--- config.mk ---
export PLATFORM = ihp-sg13g2
export DESIGN_NAME = parity_frame_ctrl
export DESIGN_NICKNAME = d
export VERILOG_FILES = /design/src/rtl/parity_pkg.sv /design/src/rtl/parity_word.sv /design/src/rtl/parity_frame_ctrl.sv
export SDC_FILE = /design/constraint.sdc
export NUM_CORES = 1
export LEC_CHECK = 0
export ABC_AREA = 0
export BUFFER_PORTS_ARGS = -buffer_cell sg13g2_buf_1
export CAP_MARGIN = 15
export CORE_MARGIN = 20
export CORE_UTILIZATION = 52
export CTS_BUF_LIST = sg13g2_buf_4 sg13g2_buf_8
export DETAILED_ROUTE_END_ITERATION = 16
export PLACE_DENSITY = 0.83
export SLEW_MARGIN = 0
export SYNTH_ARGS = -nofsm -noshare
export SYNTH_HDL_FRONTEND = slang
export SYNTH_SLANG_ARGS = --single-unit
--- constraint.sdc ---
create_clock -name clk -period 1.3 [get_ports clk]
set_input_delay 0.325 -clock clk [delete_from_list [all_inputs] [get_ports clk]]
set_output_delay 0.325 -clock clk [all_outputs]
set_load 0.01 [all_outputs]
--- src/rtl/parity_pkg.sv ---
// ----------------------------------------------------------------------------
// parity_pkg
//   Shared types and constants for the parity frame controller.
//   - DATA_W  : data word width
//   - CNT_W   : frame word-count width
//   - state_t : frame FSM states (IDLE, ACCUM, DONE)
//   - res_t   : registered frame result presented on the output side
// ----------------------------------------------------------------------------
package parity_pkg;

   localparam int DATA_W = 6;
   localparam int CNT_W  = 8;

   typedef enum logic [1:0] {
      IDLE  = 2'd0,
      ACCUM = 2'd1,
      DONE  = 2'd2
   } state_t;

   typedef struct packed {
      logic [DATA_W-1:0] col;
      logic              par;
      logic [CNT_W-1:0]  cnt;
      logic              ovf;
   } res_t;

endpackage

--- src/rtl/parity_word.sv ---
// ----------------------------------------------------------------------------
// parity_word
//   XOR reduction of one data word.
//   Ports:
//     data : input  [DATA_W-1:0] word to reduce
//     par  : output              ^data
// ----------------------------------------------------------------------------
module parity_word
   import parity_pkg::*;
(
   input  logic [DATA_W-1:0] data,
   output logic              par
);

   assign par = ^data;

endmodule

--- src/rtl/parity_frame_ctrl.sv ---
// ----------------------------------------------------------------------------
// parity_frame_ctrl
//   Accumulates column parity (bitwise XOR) over a frame of words and
//   presents a registered result until the consumer takes it.
//   A frame closes on in_last, or is force-closed at MAX_WORDS words
//   (out_ovf=1).
//
//   Parameters:
//     MAX_WORDS : maximum words per frame (2..255)
//     ODD_SEL   : 1 = out_par is ^out_col, 0 = out_par is ~^out_col
//
//   Ports:
//     clk, rst_n            : clock, asynchronous active-low reset
//     in_valid/in_ready     : input word handshake
//     in_data, in_last      : data word, frame-closing marker
//     out_valid/out_ready   : result handshake
//     out_col               : XOR of all words in the frame
//     out_par               : frame parity bit
//     out_cnt               : words accepted in the frame
//     out_ovf               : frame force-closed at MAX_WORDS
//
//   Build option PARITY_CHECK_EN adds:
//     in_exp  : expected column parity, sampled with the closing word
//     out_err : out_col != in_exp (always 1 on an overflow close)
// ----------------------------------------------------------------------------
module parity_frame_ctrl
   import parity_pkg::*;
#(
   parameter int MAX_WORDS = 16,
   parameter bit ODD_SEL   = 1'b1
) (
   input  logic              clk,
   input  logic              rst_n,
   input  logic              in_valid,
   output logic              in_ready,
   input  logic [DATA_W-1:0] in_data,
   input  logic              in_last,
`ifdef PARITY_CHECK_EN
   input  logic [DATA_W-1:0] in_exp,
   output logic              out_err,
`endif
   output logic              out_valid,
   input  logic              out_ready,
   output logic [DATA_W-1:0] out_col,
   output logic              out_par,
   output logic [CNT_W-1:0]  out_cnt,
   output logic              out_ovf
);

   state_t            state, state_nxt;
   logic [DATA_W-1:0] col_acc, col_nxt;
   logic [CNT_W-1:0]  cnt, cnt_nxt;
   logic              accept, at_limit, close, raw_par;
   res_t              res;

   // in_ready is gated by rst_n so nothing is taken while reset is held.
   assign in_ready = rst_n && (state != DONE);
   assign accept   = in_valid && in_ready;

   // First word of a frame reloads the accumulators instead of folding in.
   assign col_nxt  = (state == IDLE) ? in_data : (col_acc ^ in_data);
   assign cnt_nxt  = (state == IDLE) ? CNT_W'(1) : (cnt + CNT_W'(1));
   assign at_limit = (cnt_nxt == CNT_W'(MAX_WORDS));
   assign close    = accept && (in_last || at_limit);

   parity_word u_par (
      .data (col_nxt),
      .par  (raw_par)
   );

   always_ff @(posedge clk or negedge rst_n) begin
      if (!rst_n) state <= IDLE;
      else        state <= state_nxt;
   end

   always_comb begin
      state_nxt = state;
      case (state)
         IDLE:    if (accept) state_nxt = close ? DONE : ACCUM;
         ACCUM:   if (close)  state_nxt = DONE;
         DONE:    if (out_valid && out_ready) state_nxt = IDLE;
         default: state_nxt = IDLE;
      endcase
   end

   always_ff @(posedge clk or negedge rst_n) begin
      if (!rst_n) begin
         col_acc <= '0;
         cnt     <= '0;
         res     <= '{col: '0, par: ~ODD_SEL, cnt: '0, ovf: 1'b0};
      end else if (accept) begin
         col_acc <= col_nxt;
         cnt     <= cnt_nxt;
         if (close) begin
            res.col <= col_nxt;
            res.par <= ODD_SEL ? raw_par : ~raw_par;
            res.cnt <= cnt_nxt;
            // A close without in_last can only come from the count limit.
            res.ovf <= ~in_last;
         end
      end
   end

`ifdef PARITY_CHECK_EN
   always_ff @(posedge clk or negedge rst_n) begin
      if (!rst_n)      out_err <= 1'b0;
      else if (close)  out_err <= ~in_last | (col_nxt != in_exp);
   end
`endif

   assign out_valid = (state == DONE);
   assign out_col   = res.col;
   assign out_par   = res.par;
   assign out_cnt   = res.cnt;
   assign out_ovf   = res.ovf;

endmodule

==> results of run 1 <==
[registers in the layout, summed over array words and instances, names as in the netlist]
name	count
out_par	1
out_ovf	1
out_cnt	8
col_acc	6
out_col	6
state	2
cnt	8
[per-layer routing]
metal / GRT usage [%] / share of wire (%) / vias to the layer above
Metal5: 0 / 0 / -
Metal4: 0 / 4.1 / 0
Metal3: 9.294 / 45 / 43
Metal2: 15.80 / 51 / 662
Metal1: - / - / 817
[power groups by stage]
| stage | Sequential, uW | Combinational [uW] | Clock [uW] |
|---|---|---|---|
| floorplan | 1950 | 499 | 0 |
| global placement | 1930 | 763 | 0 |
| detailed placement | 1950 | 795 | 0 |
| CTS | 1930 | 803 | 477 |
| global route | 1960 | 898 | 524 |
| finish | 1930 | 800 | 465 |
[logic make-up (layout without fill, tap and decap cells)]
group	Yosys count	count (layout)	synth area share (%)
buffers and inverters	20	80	4.842
AND/OR/NAND/NOR	65	65	18.04
AO/OA/AOI/OAI	54	54	17.40
flip-flops	32	32	49.80
multiplexers	2	2	1.153
XOR/XNOR	19	19	8.762
[layout make-up]
type	instances	area (sq um)
fill	300	1896
multi-input combinational	140	1437
inverter	13	70.76
clock buffer	9	130.6
sequential	32	1568
timing repair buffer	58	448.2
[tightest hold or removal path: cells and delay by family (launching register included)]
family | cells | cell delay [ps]
AO/OA/AOI/OAI | 1 | 40
AND/OR/NAND/NOR | 1 | 40
flip-flops | 1 | 180
[worst paths after layout]
path	start	end	slack, ps	cells after the start
hold / removal	out_col[3]$_DFFE_PN0P_	out_col[3]$_DFFE_PN0P_	280	2
hold reg to reg	out_col[3]$_DFFE_PN0P_	out_col[3]$_DFFE_PN0P_	280	2
max in group asynchronous	rst_n	out_col[5]$_DFFE_PN0P_	400	4
setup reg to reg	cnt[1]$_DFFE_PN0P_	out_col[4]$_DFFE_PN0P_	130	6
min in group asynchronous	rst_n	state[1]$_DFFE_PN0P_	400	2
setup / recovery	cnt[1]$_DFFE_PN0P_	out_col[4]$_DFFE_PN0P_	130	6
[metrics by stage]
stage,instances,util [%],hold WS [ps],setup TNS (ps),total power (uW)
floorplan,192,-,287.3,0,2444
global placement,243,63.32,271.4,0,2694
detailed placement,243,63.32,274.8,-4.241,2740
CTS,252,65.68,278.2,0,3213
global route,252,65.84,271.9,0,3385
finish,252,65.84,283.7,0,3197
[cell usage in the layout (no fill, tap or decap), drive strengths merged]
| cell | Yosys | final |
|---|---|---|
| a221oi | 3 | 3 |
| nand2 | 23 | 23 |
| xnor2 | 9 | 9 |
| and3 | 1 | 1 |
| nand3 | 12 | 12 |
| or4 | 2 | 2 |
| a22oi | 7 | 7 |
| a21o | 8 | 8 |
| nor4 | 2 | 2 |
| nand3b | 1 | 1 |
| a21oi | 15 | 15 |
| mux2 | 2 | 2 |
| or2 | 3 | 3 |
| nand2b | 5 | 5 |
| and2 | 4 | 4 |
| o21ai | 21 | 21 |
| buf | 7 | 67 |
| xor2 | 10 | 10 |
| or3 | 1 | 1 |
| nor3 | 6 | 6 |
| inv | 13 | 13 |
| nand4 | 1 | 1 |
| dfrbpq | 32 | 32 |
| nor2 | 4 | 4 |
==> flow_summary.ini, run 1 <==
[synth]
syn_inst = 192
synth.distinct_cells = 26
synthFlopType = dfrbpq_1
synth.top_cells.by_count = dfrbpq_1, nand2_1, o21ai_1
yosysMostFrequentCell = dfrbpq_1
ys_ff_latch = 32
syn_area_sq_um = 3148
synth_top_area_share_pct = 49.80
syn-num-nets = 203
yosysWarnings = 1
synthTopCellsByArea = dfrbpq_1, o21ai_1, nand2_1, xor2_1, a21oi_1
synth_top_area_cell = dfrbpq_1
ys_seq_area_share_pct = 49.80
avgSynthCellArea_sq_um = 16.40

[power_and_ir_drop]
comb_power_share_pct = 25.0
power_frac_seq_pct = 60.4
clkPwrFrac_pct = 14.5
p_leak_uw = 0.1332
power_density_nw_per_um2 = 874.8
p_sw_share_pct = 25.82
switchingPower_uw = 825.3
p_int_uw = 2371
ir_drop_uv = 6998

[die]
die_h_um = 117.8
num_rows = 19
die_w_um = 117.8
taps = 0
start_util_pct = 56.72
dieArea_sq_um = 13880
num_io_pins = 29
fp.coreArea_sq_um = 5550

[timing]
worst_slack_ps = 126.4
fanout_violations = 0
finalCritPeriodShare_pct = 90.28
finalSetupViolCount = 0
clock_skew_ps = 4.902
fmax_mhz = 852.1
finalHoldViolCount = 0
slew_violations = 0
tightest_slew_ps = 216.3
slew_headroom_pct = 91.37
grt_setup_unrepaired = no
fin_crit_ps = 1174

[drt]
drcViolationCount = 0
vias = 1522
drt_iter0_markers = 108
routedWlPerCell_um = 22.32
wl_metal2_mm = 2.874
metal3_length_mm = 2.519
viasPerCell = 6.040
dr_wl_metal4_um = 232
routed_wl_mm = 5.625
drt_first_pass_iters = 4
postRouteAntennaNets = 0

[clock_tree]
cts_tree = built
cts_hold_buffers = 0
cts_max_level = 3
clock_path_buffers = 2
ctsResizeCount = 0
postCtsSetupRepairBufs = 0
cts_buffers = 9
cts.sinks = 32
root_buffer = buf_4
clk_latency_ps = 230
clk_pin_slew_ps = 40

[global_route]
grt-ovfl-total = 0
grt_pass1_vias = 1511
grt_max_degree = 9
grt.total_usage_pct = 6.067
antenna_found_initial = 0
grt_pass1_wl_mm = 9.244

[setup_path]
crit_family = simple AND/OR/NAND/NOR gates
critPathKind = reg -> reg
path_cells = nand4_1 > or4_1 > and2_2 > buf_8 > buf_4 > o21ai_1
cp_num_buf_inv = 2
startpoint_type = register
slowest_stage = dfrbpq_1
critPathArrivalTime_ps = 1270
path_max_fanout = 8
cp-end-kind = register
slowest_delay_ps = 240
cp.required_ps = 1390

[hold_path]
hold_class = reg -> reg

[placement]
gp_congestion = 0.5194
io_buffers = 28
hpwl_mm = 4.485
dp_slack_ps = -4.241
dpl_cell_area_sq_um = 3514

[layout]
drive_gt1_share_pct = 5.952
diodes = 0
nNetsFinal = 265
fin_area_sq_um = 3654
syn_to_final_growth_pct = 16.08

[outcome]
status = complete, no violations

[run]
cap_violations = 0
No activity file was read; power rests on OpenSTA's default activity.
==> run 2: changes to the inputs <==
SETUP_SLACK_MARGIN = 0.3   (was not set)
==> flow_summary.ini, run 2 (synthesized netlist as in run 1, its figures left out) <==
[layout]
final_cell_mix = buf_1, dfrbpq_1, o21ai_1
syn_to_final_growth_pct = 31.76
nNetsFinal = 291
fin_area_sq_um = 4148
finalNonFillerCells = 285
post-route-util_pct = 74.73
drive_gt1_share_pct = 19.65
diodes = 0
final_common_cell = buf_1

[setup_path]
critPathKind = reg -> out
startpoint_type = register
cp.required_ps = 980
cp-end-kind = output port
critPathArrivalTime_ps = 770
path_max_fanout = 6

[clock_tree]
cts.sinks = 32
clock_path_buffers = 2
cts_hold_buffers = 0
cts_tree = built
clk_pin_slew_ps = 40
root_buffer = buf_4
cts_buffers = 9
cts_max_level = 3
clk_latency_ps = 220

[die]
die_h_um = 117.8
taps = 0
dieArea_sq_um = 13880
fp.coreArea_sq_um = 5550
die_w_um = 117.8
num_io_pins = 29
start_util_pct = 56.72
num_rows = 19

[timing]
fanout_violations = 0
clock_skew_ps = 6.065
slew_violations = 0
fmax_mhz = 910.1
finalHoldViolCount = 0
fin_setup_tns_ps = 0
fin_crit_ps = 1099
finalCritPeriodShare_pct = 84.52
grt_setup_unrepaired = yes
tightest_slew_ps = 208.3
slew_headroom_pct = 91.69
finalSetupViolCount = 0

[placement]
dpl_cell_area_sq_um = 3469
hpwl_mm = 4.397
gp_congestion = 0.5230
io_buffers = 28
placed_cells = 236

[power_and_ir_drop]
p_leak_uw = 0.1155
switchingPower_uw = 921.6
p_int_uw = 2505
clkPwrFrac_pct = 15.1
comb_power_share_pct = 28.6
p_sw_share_pct = 26.89
power_density_nw_per_um2 = 826.1
ir_drop_uv = 14030
finalPower_uw = 3427
power_frac_seq_pct = 56.3

[drt]
metal3_length_mm = 2.839
routed_wl_mm = 6.397
drt_first_pass_iters = 4
vias = 1730
wl_metal2_mm = 3.255
drt_iter0_markers = 106
viasPerCell = 6.070
routedWlPerCell_um = 22.45
postRouteAntennaNets = 0
dr_wl_metal4_um = 296
drcViolationCount = 0

[global_route]
grt-ovfl-total = 0
grt_pass1_wl_mm = 9.907
grt.total_usage_pct = 6.339
grt_pass1_vias = 1642
antenna_found_initial = 0
grt_max_degree = 9

[hold_path]
hold_class = reg -> reg

[outcome]
status = complete, no violations

[run]
cap_violations = 0
-- run 2: cell count changes in the layout (fill, tap and decap cells not counted), sizes merged --
cell / previous run / this run
buf: 67 / 93
inv: 13 / 20
-- run 2: what timing repair did --
action                                  in CTS  in global routing
setup buffers                               26                  7
resized for setup                           33                 18
endpoints found under the setup margin      33                 29
pin swaps                                   20                 11
-- run 2: critical path: stages, from the launching register on --
cell	delay [ps]
dfrbpq_2	210
nand2b_2	160
and2_1	110
buf_2	80
-- run 2: path summary, 6_finish.rpt --
path	depth (start not counted)	end	start	slack (ps)
setup / recovery	3	in_ready	state[0]$_DFFE_PN0P_	200
hold / removal	2	out_col[2]$_DFFE_PN0P_	out_col[2]$_DFFE_PN0P_	280
setup reg to reg	6	out_par$_DFFE_PN0P_	state[0]$_DFFE_PN0P_	210
hold reg to reg	2	out_col[2]$_DFFE_PN0P_	out_col[2]$_DFFE_PN0P_	280
max in group asynchronous	4	out_col[1]$_DFFE_PN0P_	rst_n	370
min in group asynchronous	2	out_cnt[4]$_DFFE_PN0P_	rst_n	430
-- run 2: area by class of cell --
cell class                 count  area [sq um]
sequential                    32          1582
multi-input combinational    140          1501
fill                         247          1403
timing repair buffer          84         820.1
clock buffer                   9         130.6
inverter                      13         76.20
clock inverter                 7         38.10
-- run 2: stage by stage --
step	hold WS, ps	setup slack (ps)
global route	298.7	144.2
floorplan	286.9	143.1
global placement	269.7	3.068
CTS	280.8	201.5
detailed placement	274.3	-27.88
finish	282.4	201.2
-- run 2: routing by layer --
layer | track usage (%) | vias up | part of all wire, %
Metal1 | - | 876 | -
Metal2 | 16.18 | 784 | 51
Metal3 | 9.961 | 68 | 44
Metal4 | 0 | 2 | 4.6
Metal5 | 0 | - | 0.094
-- run 2: power by group through the flow --
stage          logic [uW]  registers [uW]  clock network, uW
2_1_floorplan         510            1950                  0
4_1_cts               921            1920                526
5_1_grt              1070            1960                568
3_5_place_dp          759            1970                  0
6_report              979            1930                517
3_3_place_gp          735            1950                  0
==> run 3: changes to the inputs <==
CORE_UTILIZATION = 58   (was 52)
PLACE_DENSITY = 0.88   (was 0.83)
clock period = 1.1 ns   (was 1.3 ns; I/O delays follow)
==> flow_summary.ini, run 3 (synthesized netlist as in run 1, its figures left out) <==
[outcome]
status = complete, but fails checks
violations = setup timing

[clock_tree]
clock_path_buffers = 2
cts_max_level = 3
cts_tree = built
cts.sinks = 32
root_buffer = buf_4
cts_hold_buffers = 0
clk_latency_ps = 230
clk_pin_slew_ps = 50
cts_buffers = 9

[die]
fp.coreArea_sq_um = 4997
die_w_um = 113.7
taps = 0
die_h_um = 113.7
num_io_pins = 29
dieArea_sq_um = 12920
num_rows = 18
start_util_pct = 63.00

[setup_path]
slowest_stage = a221oi_1
timing.rr.end = out_cnt[4]$_DFFE_PN0P_
cp-end-kind = register
critPathKind = reg -> reg
reg2regPathDepth = 6
slowest_delay_ps = 240
cp.required_ps = 1210
critPathArrivalTime_ps = 1380
reg2reg_from = cnt[2]$_DFFE_PN0P_
path_cells = nand4_1 > or4_1 > buf_2 > buf_1 > a221oi_1 > a21o_1
path_max_fanout = 3
startpoint = cnt[2]$_DFFE_PN0P_
r2r_slack_ps = -170
startpoint_type = register

[timing]
worst_slack_ps = -169.3
finalHoldViolCount = 0
fmax_mhz = 787.8
fin_crit_ps = 1269
finalSetupViolCount = 23
slew_violations = 0
tightest_slew_ps = 254.9
clock_skew_ps = 8.110
grt_setup_unrepaired = yes
finalCritPeriodShare_pct = 115.4
slew_headroom_pct = 89.84
fanout_violations = 0

[power_and_ir_drop]
finalPower_uw = 4710
p_leak_uw = 0.07618
power_density_nw_per_um2 = 972.0
ir_drop_uv = 7829

[placement]
io_buffers = 28
placed_cells = 259
gp_congestion = 0.4991
dp_slack_ps = -159.1
hpwl_mm = 4.820

[drt]
postRouteAntennaNets = 0
dr_wl_metal4_mm = 1.731
routed_wl_mm = 11.14
vias = 2315
drt_iter0_markers = 270
drcViolationCount = 0
wl_metal2_mm = 5.232
routedWlPerCell_um = 35.25
drt_first_pass_iters = 5
metal3_length_mm = 4.162
viasPerCell = 7.326

[global_route]
antenna_found_initial = 0
grt_max_degree = 9
grt_pass1_wl_mm = 11.40
grt_pass1_vias = 1828
grt-ovfl-total = 0
grt.total_usage_pct = 8.264

[layout]
post-route-util_pct = 96.99
syn_to_final_growth_pct = 53.95
drive_gt1_share_pct = 32.59
final_cell_mix = buf_1, buf_2, o21ai_1
nFillCells = 57
final_common_cell = buf_1
diodes = 0
nNetsFinal = 322
finalNonFillerCells = 316

[hold_path]
whs_path_depth = 3
min-delay-start = out_ready
hold_class = in -> reg
holdPathEnd = state[1]$_DFFE_PN0P_

[run]
cap_violations = 0
## run 3: changes by cell type in the layout (fill, tap and decap cells not counted), sizes merged
cell and delta:
buf +31
## run 3: layout make-up
class | count | area, sq um | area share, %
Timing Repair Buffer | 115 | 1448 | 29.88
Clock buffer | 9 | 130.6 | 2.696
Inverter | 13 | 78.02 | 1.610
Multi-Input combinational cell | 140 | 1557 | 32.12
Clock inverter | 7 | 38.10 | 0.7862
Sequential cell | 32 | 1595 | 32.91
## run 3: metal layers
metal   share of wire (%)  GRT usage, %  vias up
Metal3                 37         12.69      265
Metal4                 16        0.1894        6
Metal5              0.099             0        -
Metal1                  -             -      938
Metal2                 47         21.29     1106
## run 3: critical path: cells and delay by family (launching register included)
kind	cells	cell delay, ps
AOI/OAI and AO/OA	2	370
buffers and inverters	2	160
DFF	1	200
and+or+nand+nor	2	410
## run 3: how the worst max path moves through the flow
stage	end	slack, ps	cells past startpoint
after floorplan	out_par$_DFFE_PN0P_	-10	7
after global placement	out_col[1]$_DFFE_PN0P_	-120	5
after detailed placement	out_cnt[5]$_DFFE_PN0P_	-160	8
after CTS	cnt[6]$_DFFE_PN0P_	0.1	7
after global routing	out_cnt[4]$_DFFE_PN0P_	-180	6
final	out_cnt[4]$_DFFE_PN0P_	-170	6
## run 3: per-stage QoR
step                setup TNS, ps  instance area [sq um]  hold WS, ps
global route                -2902                   4846        254.7
floorplan                  -44.49                   3251        286.3
global placement            -4289                   3696        270.9
detailed placement          -4909                   3696        276.4
finish                      -2368                   4846        264.3
CTS                             0                   4251        244.9
## run 3: power by group
group | total (uW) | internal [uW] | switching (uW)
clock | 673 | 320 | 353
sequential | 2330 | 2110 | 222
combinational | 1700 | 800 | 903
## run 3: what timing repair did
| action | in CTS | in global routing |
|---|---|---|
| pin swaps | 17 | 14 |
| gates resized for setup | 49 | 61 |
| setup buffers | 16 | 25 |
| endpoints found under the hold margin | 0 | 0 |
| endpoints found under the setup margin | 62 | 58 |
